The PDK used here is IHP SG13G2 with a modified .lib file: the timing, capacitance and power values were changed, while the .lef, .gds and wire RC files are unchanged. All results below are for the modified .lib, and differ from what the original PDK gives.

`src/rtl/alu_iter.sv`:
```
// Iterative execute-stage ALU. Single-cycle ops register their result in one
// clock; shifts move the working value one bit per clock. Valid/ready on both
// sides lets the core stall while a shift is in flight.
module alu_iter #(
    parameter int unsigned XLEN = 32
) (
    input  logic            clk,
    input  logic            reset,
    input  logic            in_valid,
    output logic            in_ready,
    input  logic [3:0]      alucontrol,
    input  logic [XLEN-1:0] srca,
    input  logic [XLEN-1:0] srcb,
    output logic            out_valid,
    input  logic            out_ready,
    output logic [XLEN-1:0] result,
    output logic            zero,
    output logic            illegal
);

    // ALUOP_* codes shared with aludec
    localparam logic [3:0] ALUOP_ADD  = 4'b0000;
    localparam logic [3:0] ALUOP_SLL  = 4'b0001;
    localparam logic [3:0] ALUOP_SLT  = 4'b0010;
    localparam logic [3:0] ALUOP_SLTU = 4'b0011;
    localparam logic [3:0] ALUOP_XOR  = 4'b0100;
    localparam logic [3:0] ALUOP_SRL  = 4'b0101;
    localparam logic [3:0] ALUOP_OR   = 4'b0110;
    localparam logic [3:0] ALUOP_AND  = 4'b0111;
    localparam logic [3:0] ALUOP_SUB  = 4'b1000;
    localparam logic [3:0] ALUOP_SRA  = 4'b1101;

    typedef enum logic [1:0] {IDLE, SHIFT, DONE} state_t;
    typedef enum logic [1:0] {SH_SLL, SH_SRL, SH_SRA} shift_op_t;

    state_t          state;
    shift_op_t       sh_op;
    shift_op_t       sh_sel;
    logic [4:0]      count;
    logic [XLEN-1:0] result_q;
    logic            illegal_q;

    logic [XLEN-1:0] alu_val;
    logic [XLEN-1:0] shifted;
    logic            is_shift;
    logic            is_legal;
    logic            accept;

    assign in_ready  = (state == IDLE) | ((state == DONE) & out_ready);
    assign accept    = in_valid & in_ready;
    assign out_valid = (state == DONE);
    assign result    = result_q;
    assign illegal   = illegal_q;
    assign zero      = (result_q == '0);

    // Decode alucontrol and evaluate the single-cycle operations
    always_comb begin
        alu_val  = '0;
        is_shift = 1'b0;
        is_legal = 1'b1;
        sh_sel   = SH_SLL;
        case (alucontrol)
            ALUOP_ADD:  alu_val = srca + srcb;
            ALUOP_SUB:  alu_val = srca - srcb;
            ALUOP_AND:  alu_val = srca & srcb;
            ALUOP_OR:   alu_val = srca | srcb;
            ALUOP_XOR:  alu_val = srca ^ srcb;
            ALUOP_SLT:  alu_val = {{(XLEN-1){1'b0}}, ($signed(srca) < $signed(srcb))};
            ALUOP_SLTU: alu_val = {{(XLEN-1){1'b0}}, (srca < srcb)};
            ALUOP_SLL: begin
                is_shift = 1'b1;
                sh_sel   = SH_SLL;
            end
            ALUOP_SRL: begin
                is_shift = 1'b1;
                sh_sel   = SH_SRL;
            end
            ALUOP_SRA: begin
                is_shift = 1'b1;
                sh_sel   = SH_SRA;
            end
            default:    is_legal = 1'b0;
        endcase
    end

    // One-bit step of the latched shift applied to the working register
    always_comb begin
        shifted = result_q;
        case (sh_op)
            SH_SLL:  shifted = {result_q[XLEN-2:0], 1'b0};
            SH_SRL:  shifted = {1'b0, result_q[XLEN-1:1]};
            SH_SRA:  shifted = {result_q[XLEN-1], result_q[XLEN-1:1]};
            default: shifted = result_q;
        endcase
    end

    // Control FSM; the result register doubles as the shift working register
    // since its contents are not visible until DONE
    always_ff @(posedge clk or posedge reset) begin
        if (reset) begin
            state     <= IDLE;
            sh_op     <= SH_SLL;
            count     <= '0;
            result_q  <= '0;
            illegal_q <= 1'b0;
        end else if (accept) begin
            if (!is_legal) begin
                result_q  <= '0;
                illegal_q <= 1'b1;
                state     <= DONE;
            end else if (is_shift) begin
                result_q  <= srca;
                count     <= srcb[4:0];
                sh_op     <= sh_sel;
                illegal_q <= 1'b0;
                state     <= (srcb[4:0] == 5'd0) ? DONE : SHIFT;
            end else begin
                result_q  <= alu_val;
                illegal_q <= 1'b0;
                state     <= DONE;
            end
        end else begin
            case (state)
                SHIFT: begin
                    result_q <= shifted;
                    count    <= count - 5'd1;
                    if (count == 5'd1)
                        state <= DONE;
                end
                DONE: begin
                    if (out_ready)
                        state <= IDLE;
                end
                default: state <= state;
            endcase
        end
    end

endmodule

```
`config.mk`:
```
export PLATFORM = ihp-sg13g2
export DESIGN_NAME = alu_iter
export DESIGN_NICKNAME = d
export VERILOG_FILES = /design/src/rtl/alu_iter.sv
export SDC_FILE = /design/constraint.sdc
export NUM_CORES = 1
export LEC_CHECK = 0
export BUFFER_PORTS_ARGS = -buffer_cell sg13g2_buf_2
export CORE_MARGIN = 20
export CORE_UTILIZATION = 62
export CTS_BUF_LIST = sg13g2_buf_8
export DETAILED_ROUTE_END_ITERATION = 10
export LIB_FILES = /design/modified/sg13g2_stdcell_typ_1p20V_25C.lib
export PLACE_DENSITY = 0.87
export SLEW_MARGIN = 10
export SYNTH_ARGS = -nofsm -noshare
export SYNTH_HDL_FRONTEND = slang
export SYNTH_SLANG_ARGS = --single-unit
```
`constraint.sdc`:
```
create_clock -name clk -period 2.8 [get_ports clk]
set_input_delay 0.42 -clock clk [delete_from_list [all_inputs] [get_ports clk]]
set_output_delay 0.42 -clock clk [all_outputs]
set_load 0.05 [all_outputs]
```
`ihp-sg13g2_excerpts/config.mk`:
```
# Some lines of ihp-sg13g2/config.mk
# The design's config.mk overrides what is set with ?=.
export DONT_USE_CELLS += \
sg13g2_lgcp_1 \
sg13g2_sighold \
sg13g2_slgcp_1 \
sg13g2_dfrbp_2
export CORE_MARGIN ?= 17.5
export PLACE_DENSITY ?= 0.65
export MIN_ROUTING_LAYER    ?= Metal2
export MAX_ROUTING_LAYER    ?= Metal5
```
`ihp-sg13g2_excerpts/tech.lef`:
```
# Some lines of ihp-sg13g2/lef/sg13g2_tech.lef
LAYER Metal2
  TYPE ROUTING ;
  DIRECTION VERTICAL ;
  PITCH 0.48 ;
  WIDTH 0.20 ;
END Metal2
LAYER Metal3
  TYPE ROUTING ;
  DIRECTION HORIZONTAL ;
  PITCH 0.42 ;
  WIDTH 0.20 ;
END Metal3
LAYER Metal4
  TYPE ROUTING ;
  DIRECTION VERTICAL ;
  PITCH 0.48 ;
  WIDTH 0.20 ;
END Metal4
LAYER Metal5
  TYPE ROUTING ;
  DIRECTION HORIZONTAL ;
  PITCH 0.42 ;
  WIDTH 0.20 ;
END Metal5
# Some lines of ihp-sg13g2/lef/sg13g2_stdcell.lef
SITE CoreSite
  CLASS CORE ;
  SIZE 0.48 BY 3.78 ;
END CoreSite
```
`ihp-sg13g2_excerpts/setRC.tcl`:
```
# Some lines of ihp-sg13g2/setRC.tcl
# Resistance in kohm and capacitance in pF, per um of wire. Final timing uses extracted values instead.
set_layer_rc -layer Metal2 -resistance 2.53519E-03 -capacitance 1.69121E-04
set_layer_rc -layer Metal3 -resistance 1.54329E-03 -capacitance 1.82832E-04
set_layer_rc -layer Metal4 -resistance 6.31424E-04 -capacitance 1.66454E-04
set_layer_rc -layer Metal5 -resistance 6.84051E-04 -capacitance 8.57431E-05
set_wire_rc -signal -resistance 2.07259E-03 -capacitance 1.73072E-04
set_wire_rc -clock -resistance 2.48603E-03 -capacitance 1.44812E-04
```
`ihp-sg13g2_excerpts/modified/cells.lib`:
```
/* modified .lib (not the original values) */
/* Excerpt of the modified library that the flow read. It holds, for a selection of cell families,
   the type with the most instances after synthesis. It also covers part of the worst setup path
   after synthesis. Some of that path's arcs have their delay table, with only the index points near
   the path's slews and loads. Of an arc's conditions, only those that set its delay on the path are
   kept. Further tables are examples, with their first few index points only. Everything else is
   left out. */
/* /design/modified/sg13g2_stdcell_typ_1p20V_25C.lib (modified) */
library (sg13g2_stdcell_typ_1p20V_25C) {
  delay_model : table_lookup;
  capacitive_load_unit (1,pf);
  leakage_power_unit : "1pW";
  time_unit : "1ns";
  voltage_unit : "1V";
  nom_voltage : 1.2;
  power_lut_template (POWER_7x7ds1) {
    variable_1 : input_transition_time;
    variable_2 : total_output_net_capacitance;
  }
  lu_table_template (TIMING_DELAY_7x7ds1) {
    variable_1 : input_net_transition;
    variable_2 : total_output_net_capacitance;
  }
  power_lut_template (passive_POWER_7x1ds1) {
    variable_1 : input_transition_time;
  }
  cell (sg13g2_a21oi_1) {
    area : 9.072;
    cell_leakage_power : 144.241;
    pin (Y) {
      direction : "output";
      function : "!((A1*A2)+B1)";
      timing () {
        related_pin : "A2";
        timing_sense : negative_unate;
        timing_type : combinational;
        cell_rise (TIMING_DELAY_7x7ds1) {
          index_1 ("0.0186, 0.0966, 0.174");
          index_2 ("0.001, 0.0234, 0.039");
          values ( \
            "0.0472531, 0.160348, 0.238046", \
            "0.0714871, 0.188888, 0.266707", \
            "0.086117, 0.212829, 0.291398" \
          );
        }
      }
      internal_power () {
        related_pin : "B1";
        rise_power (POWER_7x7ds1) {
          index_1 ("0.0186, 0.0966, 0.174");
          index_2 ("0.001, 0.0234, 0.039");
          values ( \
            "0.00200635, 0.00240666, 0.00236973", \
            "0.00195317, 0.00218401, 0.00222698", \
            "0.00209094, 0.00211552, 0.00216876" \
          );
        }
      }
    }
    pin (A1) {
      direction : "input";
      capacitance : 0.00295364;
    }
    pin (A2) {
      direction : "input";
      capacitance : 0.0029885;
    }
    pin (B1) {
      direction : "input";
      capacitance : 0.00282072;
    }
  }
  cell (sg13g2_and2_1) {
    area : 9.072;
    cell_leakage_power : 78.4377;
    pin (X) {
      direction : "output";
      function : "(A*B)";
      timing () {
        related_pin : "A";
        timing_sense : positive_unate;
        timing_type : combinational;
        cell_rise (TIMING_DELAY_7x7ds1) {
          index_1 ("0.0186, 0.0966");
          index_2 ("0.001, 0.0234");
          values ( \
            "0.053038, 0.108066", \
            "0.0787898, 0.134596" \
          );
        }
      }
    }
    pin (A) {
      direction : "input";
      capacitance : 0.00302565;
    }
    pin (B) {
      direction : "input";
      capacitance : 0.00301798;
    }
  }
  cell (sg13g2_buf_1) {
    area : 7.2576;
    cell_leakage_power : 86.0473;
    pin (X) {
      direction : "output";
      function : "A";
    }
    pin (A) {
      direction : "input";
      capacitance : 0.00192388;
    }
  }
  cell (sg13g2_buf_4) {
    area : 14.5152;
    pin (X) {
      direction : "output";
      function : "A";
      timing () {
        related_pin : "A";
        timing_sense : positive_unate;
        timing_type : combinational;
        cell_rise (TIMING_DELAY_7x7ds1) {
          index_1 ("0.0186, 0.0966");
          index_2 ("0.001, 0.0936");
          values ( \
            "0.0446435, 0.0922774", \
            "0.0709141, 0.119293" \
          );
        }
      }
    }
    pin (A) {
      direction : "input";
      capacitance : 0.00314683;
    }
  }
  cell (sg13g2_dfrbpq_1) {
    area : 48.9888;
    cell_leakage_power : 377.782;
    pin (Q) {
      direction : "output";
      function : "IQ";
      timing () {
        related_pin : "CLK";
        timing_sense : non_unate;
        timing_type : rising_edge;
        cell_rise (TIMING_DELAY_7x7ds1) {
          index_1 ("0.0186, 0.0966, 0.174");
          index_2 ("0.001, 0.0234");
          values ( \
            "0.143807, 0.203832", \
            "0.178372, 0.238926", \
            "0.201988, 0.26243" \
          );
        }
      }
    }
    pin (CLK) {
      direction : "input";
      capacitance : 0.0026312;
      internal_power () {
        rise_power (passive_POWER_7x1ds1) {
          index_1 ("0.0186, 0.0966, 0.174");
          values ( \
            "0.00817463, 0.00788877, 0.00790831" \
          );
        }
      }
    }
    pin (D) {
      direction : "input";
      capacitance : 0.00134864;
    }
    pin (RESET_B) {
      direction : "input";
      capacitance : 0.00483233;
    }
    ff (IQ,IQN) {
      clear : "RESET_B'";
      clocked_on : "CLK";
      next_state : "D";
    }
  }
  cell (sg13g2_inv_1) {
    area : 5.4432;
    cell_leakage_power : 69.3035;
    pin (Y) {
      direction : "output";
      function : "!(A)";
      timing () {
        related_pin : "A";
        timing_sense : negative_unate;
        timing_type : combinational;
        cell_rise (TIMING_DELAY_7x7ds1) {
          index_1 ("0.0186, 0.0966, 0.174");
          index_2 ("0.001, 0.0234");
          values ( \
            "0.0205647, 0.0848969", \
            "0.0398334, 0.127379", \
            "0.0494593, 0.16103" \
          );
        }
      }
    }
    pin (A) {
      direction : "input";
      capacitance : 0.00246601;
    }
  }
  cell (sg13g2_mux2_1) {
    area : 18.144;
    cell_leakage_power : 305.46;
    pin (X) {
      direction : "output";
      function : "(!S*A0)+(S*A1)";
      timing () {
        related_pin : "A0";
        timing_sense : positive_unate;
        timing_type : combinational;
        cell_rise (TIMING_DELAY_7x7ds1) {
          index_1 ("0.0186, 0.0966, 0.174");
          index_2 ("0.001, 0.0234, 0.039");
          values ( \
            "0.0482127, 0.0913093, 0.118398", \
            "0.0698852, 0.113185, 0.140333", \
            "0.0846331, 0.128478, 0.155713" \
          );
        }
      }
    }
    pin (A0) {
      direction : "input";
      capacitance : 0.00241908;
    }
    pin (A1) {
      direction : "input";
      capacitance : 0.00250961;
    }
    pin (S) {
      direction : "input";
      capacitance : 0.00439377;
    }
  }
  cell (sg13g2_nand2_1) {
    area : 7.2576;
    cell_leakage_power : 60.1217;
    pin (Y) {
      direction : "output";
      function : "!(A*B)";
    }
    pin (A) {
      direction : "input";
      capacitance : 0.00334768;
    }
    pin (B) {
      direction : "input";
      capacitance : 0.00345462;
    }
  }
  cell (sg13g2_nand4_1) {
    area : 10.8864;
    pin (Y) {
      direction : "output";
      function : "!(A*B*C*D)";
      timing () {
        related_pin : "C";
        timing_sense : negative_unate;
        timing_type : combinational;
        cell_rise (TIMING_DELAY_7x7ds1) {
          index_1 ("0.0186, 0.0966");
          index_2 ("0.001, 0.0234, 0.039");
          values ( \
            "0.0267333, 0.0782988, 0.113161", \
            "0.051752, 0.113274, 0.148842" \
          );
        }
      }
    }
    pin (A) {
      direction : "input";
      capacitance : 0.00333039;
    }
    pin (B) {
      direction : "input";
      capacitance : 0.00349199;
    }
    pin (C) {
      direction : "input";
      capacitance : 0.00351372;
    }
    pin (D) {
      direction : "input";
      capacitance : 0.00347923;
    }
  }
  cell (sg13g2_nor2_1) {
    area : 7.2576;
    cell_leakage_power : 90.3866;
    pin (Y) {
      direction : "output";
      function : "!(A+B)";
    }
    pin (A) {
      direction : "input";
      capacitance : 0.00316231;
    }
    pin (B) {
      direction : "input";
      capacitance : 0.00303582;
    }
  }
  cell (sg13g2_nor2b_1) {
    area : 9.072;
    pin (Y) {
      direction : "output";
      function : "!(A+!B_N)";
      timing () {
        related_pin : "B_N";
        timing_sense : positive_unate;
        timing_type : combinational;
        cell_rise (TIMING_DELAY_7x7ds1) {
          index_1 ("0.0186, 0.0966");
          index_2 ("0.001, 0.0234");
          values ( \
            "0.0769229, 0.217423", \
            "0.112809, 0.253574" \
          );
        }
      }
    }
    pin (A) {
      direction : "input";
      capacitance : 0.00304042;
    }
    pin (B_N) {
      direction : "input";
      capacitance : 0.00235657;
    }
  }
  cell (sg13g2_o21ai_1) {
    area : 9.072;
    cell_leakage_power : 139.304;
    pin (Y) {
      direction : "output";
      function : "!((A1+A2)*B1)";
      timing () {
        related_pin : "A2";
        timing_sense : negative_unate;
        timing_type : combinational;
        cell_fall (TIMING_DELAY_7x7ds1) {
          index_1 ("0.0186, 0.0966, 0.174");
          index_2 ("0.001, 0.0234");
          values ( \
            "0.0326376, 0.110949", \
            "0.0519294, 0.140055", \
            "0.0624752, 0.164051" \
          );
        }
      }
      internal_power () {
        related_pin : "B1";
        rise_power (POWER_7x7ds1) {
          index_1 ("0.0186, 0.0966");
          index_2 ("0.001, 0.0234");
          values ( \
            "0.00148448, 0.00193465", \
            "0.00135005, 0.00172776" \
          );
        }
      }
    }
    pin (A1) {
      direction : "input";
      capacitance : 0.00370871;
    }
    pin (A2) {
      direction : "input";
      capacitance : 0.00367466;
    }
    pin (B1) {
      direction : "input";
      capacitance : 0.00353059;
    }
  }
  cell (sg13g2_or2_1) {
    area : 9.072;
    cell_leakage_power : 71.2349;
    pin (X) {
      direction : "output";
      function : "(A+B)";
    }
    pin (A) {
      direction : "input";
      capacitance : 0.0025675;
    }
    pin (B) {
      direction : "input";
      capacitance : 0.002389;
    }
  }
  cell (sg13g2_or4_2) {
    area : 16.3296;
    pin (X) {
      direction : "output";
      function : "(A+B+C+D)";
      timing () {
        related_pin : "B";
        timing_sense : positive_unate;
        timing_type : combinational;
        cell_fall (TIMING_DELAY_7x7ds1) {
          index_1 ("0.0186, 0.0966, 0.174");
          index_2 ("0.001, 0.0468");
          values ( \
            "0.228991, 0.335473", \
            "0.25579, 0.362203", \
            "0.276914, 0.383625" \
          );
        }
      }
    }
    pin (A) {
      direction : "input";
      capacitance : 0.00267064;
    }
    pin (B) {
      direction : "input";
      capacitance : 0.00259494;
    }
    pin (C) {
      direction : "input";
      capacitance : 0.00256204;
    }
    pin (D) {
      direction : "input";
      capacitance : 0.00247318;
    }
  }
  cell (sg13g2_xor2_1) {
    area : 14.5152;
    cell_leakage_power : 170.032;
    pin (X) {
      direction : "output";
      function : "(A^B)";
      timing () {
        related_pin : "A";
        timing_sense : positive_unate;
        timing_type : combinational;
        when : "!B";
        cell_rise (TIMING_DELAY_7x7ds1) {
          index_1 ("0.0186, 0.0966");
          index_2 ("0.001, 0.0234, 0.039");
          values ( \
            "0.05675, 0.162456, 0.233912", \
            "0.0858746, 0.191045, 0.262678" \
          );
        }
      }
    }
    pin (A) {
      direction : "input";
      capacitance : 0.00528565;
    }
    pin (B) {
      direction : "input";
      capacitance : 0.00472476;
    }
  }
}
```
# results with the modified .lib
## The excerpt's cells in the synthesized netlist

Cells by type:

| cell | number | area of all instances (um^2) |
|---|---|---|
| o21ai_1 | 163 | 1478.7 |
| a21oi_1 | 138 | 1251.9 |
| nand2_1 | 128 | 929.0 |
| nor2_1 | 85 | 616.9 |
| buf_1 | 83 | 602.4 |
| inv_1 | 50 | 272.2 |
| dfrbpq_1 | 42 | 2057.5 |
| xor2_1 | 37 | 537.1 |
| nor2b_1 | 30 | 272.2 |
| and2_1 | 25 | 226.8 |
| mux2_1 | 16 | 290.3 |
| or2_1 | 13 | 117.9 |
| nand4_1 | 8 | 87.1 |
| buf_4 | 5 | 72.6 |
| or4_2 | 1 | 16.3 |
| other types (21) | 286 | 3736.6 |
| total | 1110 | 12565.5 |

## Cell delays on the worst setup path before layout

OpenSTA, ideal clock, no wires.

| launch | value |
|---|---|
| path type | in2reg |
| arrival at the input port | 0.4200 ns |

Arc by arc:

| cell | pins | edges | input transition (ns) | fanout | load capacitance (pF) | arc delay (ns) |
|---|---|---|---|---|---|---|
| buf_8 | A->X | fall->fall | 0.0000 | 10 | 0.0287 | 0.0403 |
| nor2b_2 | B_N->Y | fall->fall | 0.0162 | 3 | 0.0118 | 0.0888 |
| a221oi_1 | B2->Y | fall->rise | 0.0385 | 2 | 0.0098 | 0.1666 |
| nor3_2 | C->Y | rise->fall | 0.1645 | 3 | 0.0094 | 0.0763 |
| nor4_1 | B->Y | fall->rise | 0.0528 | 1 | 0.0039 | 0.1673 |
| o21ai_1 | A2->Y | rise->fall | 0.1419 | 1 | 0.0028 | 0.0660 |
| a22oi_1 | B1->Y | fall->rise | 0.0377 | 1 | 0.0033 | 0.0672 |
| buf_4 | A->X | rise->rise | 0.0605 | 6 | 0.0201 | 0.0687 |
| a221oi_1 | A1->Y | rise->fall | 0.0244 | 1 | 0.0060 | 0.0656 |
| nor4_2 | B->Y | fall->rise | 0.0756 | 3 | 0.0115 | 0.2013 |
| a21o_2 | A1->X | rise->rise | 0.1718 | 4 | 0.0138 | 0.1486 |
| a221oi_1 | C1->Y | rise->fall | 0.0429 | 3 | 0.0084 | 0.0450 |
| or4_2 | B->X | fall->fall | 0.0830 | 2 | 0.0068 | 0.2645 |
| nand4_1 | C->Y | fall->rise | 0.0589 | 2 | 0.0052 | 0.0504 |
| nor2b_1 | B_N->Y | rise->rise | 0.0416 | 1 | 0.0054 | 0.1148 |
| xor2_1 | A->X | rise->rise | 0.0716 | 1 | 0.0036 | 0.0887 |
| nand2_1 | B->Y | rise->fall | 0.0485 | 1 | 0.0029 | 0.0424 |
| a21oi_1 | A2->Y | fall->rise | 0.0259 | 1 | 0.0013 | 0.0512 |

| end of the path | value |
|---|---|
| arrival time | 2.2336 ns |
| data required time | 2.6876 ns |
| setup slack | 0.4540 ns |

# results with the modified .lib
==> results <==
- The fraction of final layout cells sized beyond drive strength 1 is 11.2%.
- The clock latency on the worst-skew pair is 100 ps.
- The worst path required time is 2790 ps.
- The relative max-transition margin is 85.7%.
- Clock-pin slew was measured on the worst setup and hold paths at 20 ps.
- The wire-length estimate of the detail-placed layout is 24100 um.
- The chip width is 182 um.
- The die is 182 um tall.
- The flow ran to the end, and the final reports show no timing, DRC or antenna violations.
- The post-synthesis cell count is 1110.
- The worst setup skew after layout is 2.49 ps.
- The tree is rooted in a buf_8.
- For this run, the number of Yosys warnings is 1.
- The peak clock frequency supported by timing is 0.392 GHz.
- The leakage power total is 426 nW.
- The worst path meets setup with 247 ps of slack.
- The wire length per cell after detailed routing is 24.5 um.
- The area added between synthesis and finish is 4.61%.
- The floorplan step defined a die boundary enclosing 33300 um^2.
- The maximum buffer depth of the clock tree is 2.
- Routability-driven placement finished with a final weighted congestion of 0.522.
- In the routed design, unresolved DRC markers number 0.
- At the pin with the least slew margin, the transition time is 360 ps.
- The initial antenna violation count is 0.
- The global routing's busiest layer is Metal2.
- The library cell used most frequently in the layout, excluding fill and tap cells, is o21ai_1.
- Global routing finished with a remaining overflow of 0.
- The area of the core is 19300 um^2.
- The count of final setup violators is 0.
- In the final timing run, aggregate negative setup slack is 0 ps.
- The cell area after placement is 12900 um^2.
- The final layout contains 1280 nets.
- TritonCTS created 9 clock buffers.
- The level count of the clock H-tree is 3.
- Once the floorplan was initialized, standard cells occupied 65.0% of the core.
- The average cell area after synthesis is 11.3 um^2.
- The first TritonRoute pass finished after 5 iterations.
- For this run, global-route usage on Metal4 was measured as 0%.
- The number of cell rows is 36.
- For this block, the routed nets add up to 29700 um of wire.
- For this block, the via count after detailed routing is 8078.
- The critical path class is input pin to flip-flop.
- The global-route track usage on Metal3 is 19.2%.
- After filler insertion, the fill cell instance count of the layout stands at 1087.
- The number of placed I/O pins is 108.
- Dividing total power by cell area gives a power density of 263 nW/um^2.
- After routing the design area is 13100 um^2.
- The post-synthesis sequential area ratio is 16.4%.
- The kind of start point of the critical path is an input pin.
- The final count of hold timing violations was 0.
- The total standard cell area after synthesis is 12600 um^2.
- For this design, the sink count on the clock tree is 42.
- The flow inserted 0 tap cells.
- Leaving out fill and tap cells, the most frequent cells in the layout are o21ai_1 (163), a21oi_1 (138), nand2_1 (128), buf_2 (108), buf_1 (103).
- Dividing the final minimum period by the clock period gives 91.2%.
- The number of global-route vias before repair was 7599.
- The path class of the lowest-slack min-delay path is flip-flop to flip-flop.
- In this run the critical register-to-register path is launched from state[0].
- The number of DRC violations after detailed-routing iteration 0 is 722.
- Global routing consumed, on the Metal2 layer, 28.3% of the routing resources.
- The clock tree from TritonCTS is done.
- Setup repair after global routing left no endpoint under its margin.
- STA classifies the critical path endpoint as a flip-flop.
- The total track usage is 11.6%.
- The pin count of the biggest net entering global routing is 9.
- The total of max-cap violations is 0.
- The total of flip-flops plus latches after synthesis is 42.
- Once detail routing completed, the nets flagged for antenna violations numbered 0.
- The port buffer count is 107.
- The first element of the critical path is srca[2].
- The clock period minus worst slack is 2550 ps.
- The net count after synthesis is 1182.
- The maximum VDD drop is 0.00717 V.
- Along the worst path, the maximum fanout reaches 6.
- The total count of max-transition violations in the final report is 0.
- Data on the critical path arrives at its endpoint at 2540 ps.
- The antenna diode count is 0.
- The worst hold path begins at illegal.
- The average vias per placed instance is 6.67.
- The max-fanout violation count was 0.
- The most used flip-flop cell after synthesis is dfrbpq_1.
- The hold buffer count at cts is 0.
- The first-pass GRT wire length is 46800 um.
- The netlist uses 36 different library cells.
- Before CTS, the worst setup slack after placement is 100 ps.
## registers in the layout, summed over array words and instances (netlist names)
register and cells:
count 5, illegal 1, result 32, sh_op 2, state 2
## logic make-up after synthesis
| logic type | synth area share (%) |
|---|---|
| buf+inv | 13.4 |
| mux | 2.31 |
| simple gates | 26.8 |
| xor+xnor | 7.97 |
| flops | 16.4 |
| compound gates | 33.1 |
## where the power goes
| group | total (W) | internal, W | switching, W |
|---|---|---|---|
| logic | 0.00202 | 0.000695 | 0.00132 |
| clock network | 0.000356 | 0.000207 | 0.000148 |
| registers | 0.00108 | 0.000878 | 0.000205 |
| total | 0.00346 | 0.00178 | 0.00167 |
## worst max-delay path: stages
cell	delay (ps)
buf_2	50
nor2b_1	170
o21ai_1	120
nor4_2	190
a21o_1	110
a221oi_1	60
buf_2	70
a22oi_1	140
a221oi_1	120
nor4_2	230
a21o_2	160
a221oi_1	60
or4_2	270
nand4_1	60
nor2b_1	120
xor2_1	90
nand2_1	40
a21oi_1	60
## cell type report
type                       instances  area [um^2]  share of cell area, %
inverter                          53          294                   2.24
multi-input combinational        891         8820                   67.1
clock inverter                     6         32.7                  0.248
timing repair buffer             211         1730                   13.1
clock buffer                       9          212                   1.61
sequential                        42         2060                   15.7
## path summary, 6_finish.rpt
path	endpoint	slack, ps	cells after the start
min in group asynchronous	result[16]	600	2
max in group asynchronous	state[0]	1800	5
worst max-delay path	result[30]	250	18
worst min register to register	illegal	250	2
worst min-delay path	illegal	250	2
worst max register to register	result[28]	1460	9
## Yosys cell counts (16+ instances only)
library cell | count | share of area, %
a21o_1 | 37 | 3.7
a21oi_1 | 138 | 10
a221oi_1 | 44 | 5.1
a22oi_1 | 27 | 2.3
and2_1 | 25 | 1.8
buf_1 | 83 | 4.8
buf_8 | 27 | 5.1
dfrbpq_1 | 42 | 16
inv_1 | 50 | 2.2
mux2_1 | 16 | 2.3
nand2_1 | 128 | 7.4
nand2b_1 | 24 | 1.7
nand3_1 | 29 | 2.1
nor2_1 | 85 | 4.9
nor2b_1 | 30 | 2.2
o21ai_1 | 163 | 12
xnor2_1 | 32 | 3.7
xor2_1 | 37 | 4.3
## metrics by stage
stage               total power (W)  cells  hold WS (ps)  util (%)
floorplan                   0.00259   1110           249         -
global placement            0.00301   1196           244      66.7
detailed placement          0.00306   1196           246      66.7
CTS                         0.00344   1211           251      67.9
global route                0.00369   1212           267      68.0
finish                      0.00346   1212           249      68.0
## per-layer routing
| metal | share of wire, % | vias to the layer above | routed length, um |
|---|---|---|---|
| Metal3 | 46 | 404 | 13700 |
| Metal2 | 47 | 3591 | 14000 |
| Metal5 | 0.48 | - | 144 |
| Metal1 | - | 4060 | - |
| Metal4 | 6.3 | 23 | 1860 |
## what timing repair did
action / 4_1_cts / 5_1_grt
setup buffers: 0 / 1
setup endpoints to repair: 0 / 1
gates resized for setup: 0 / 0
Power figures use the tool's default switching activity.
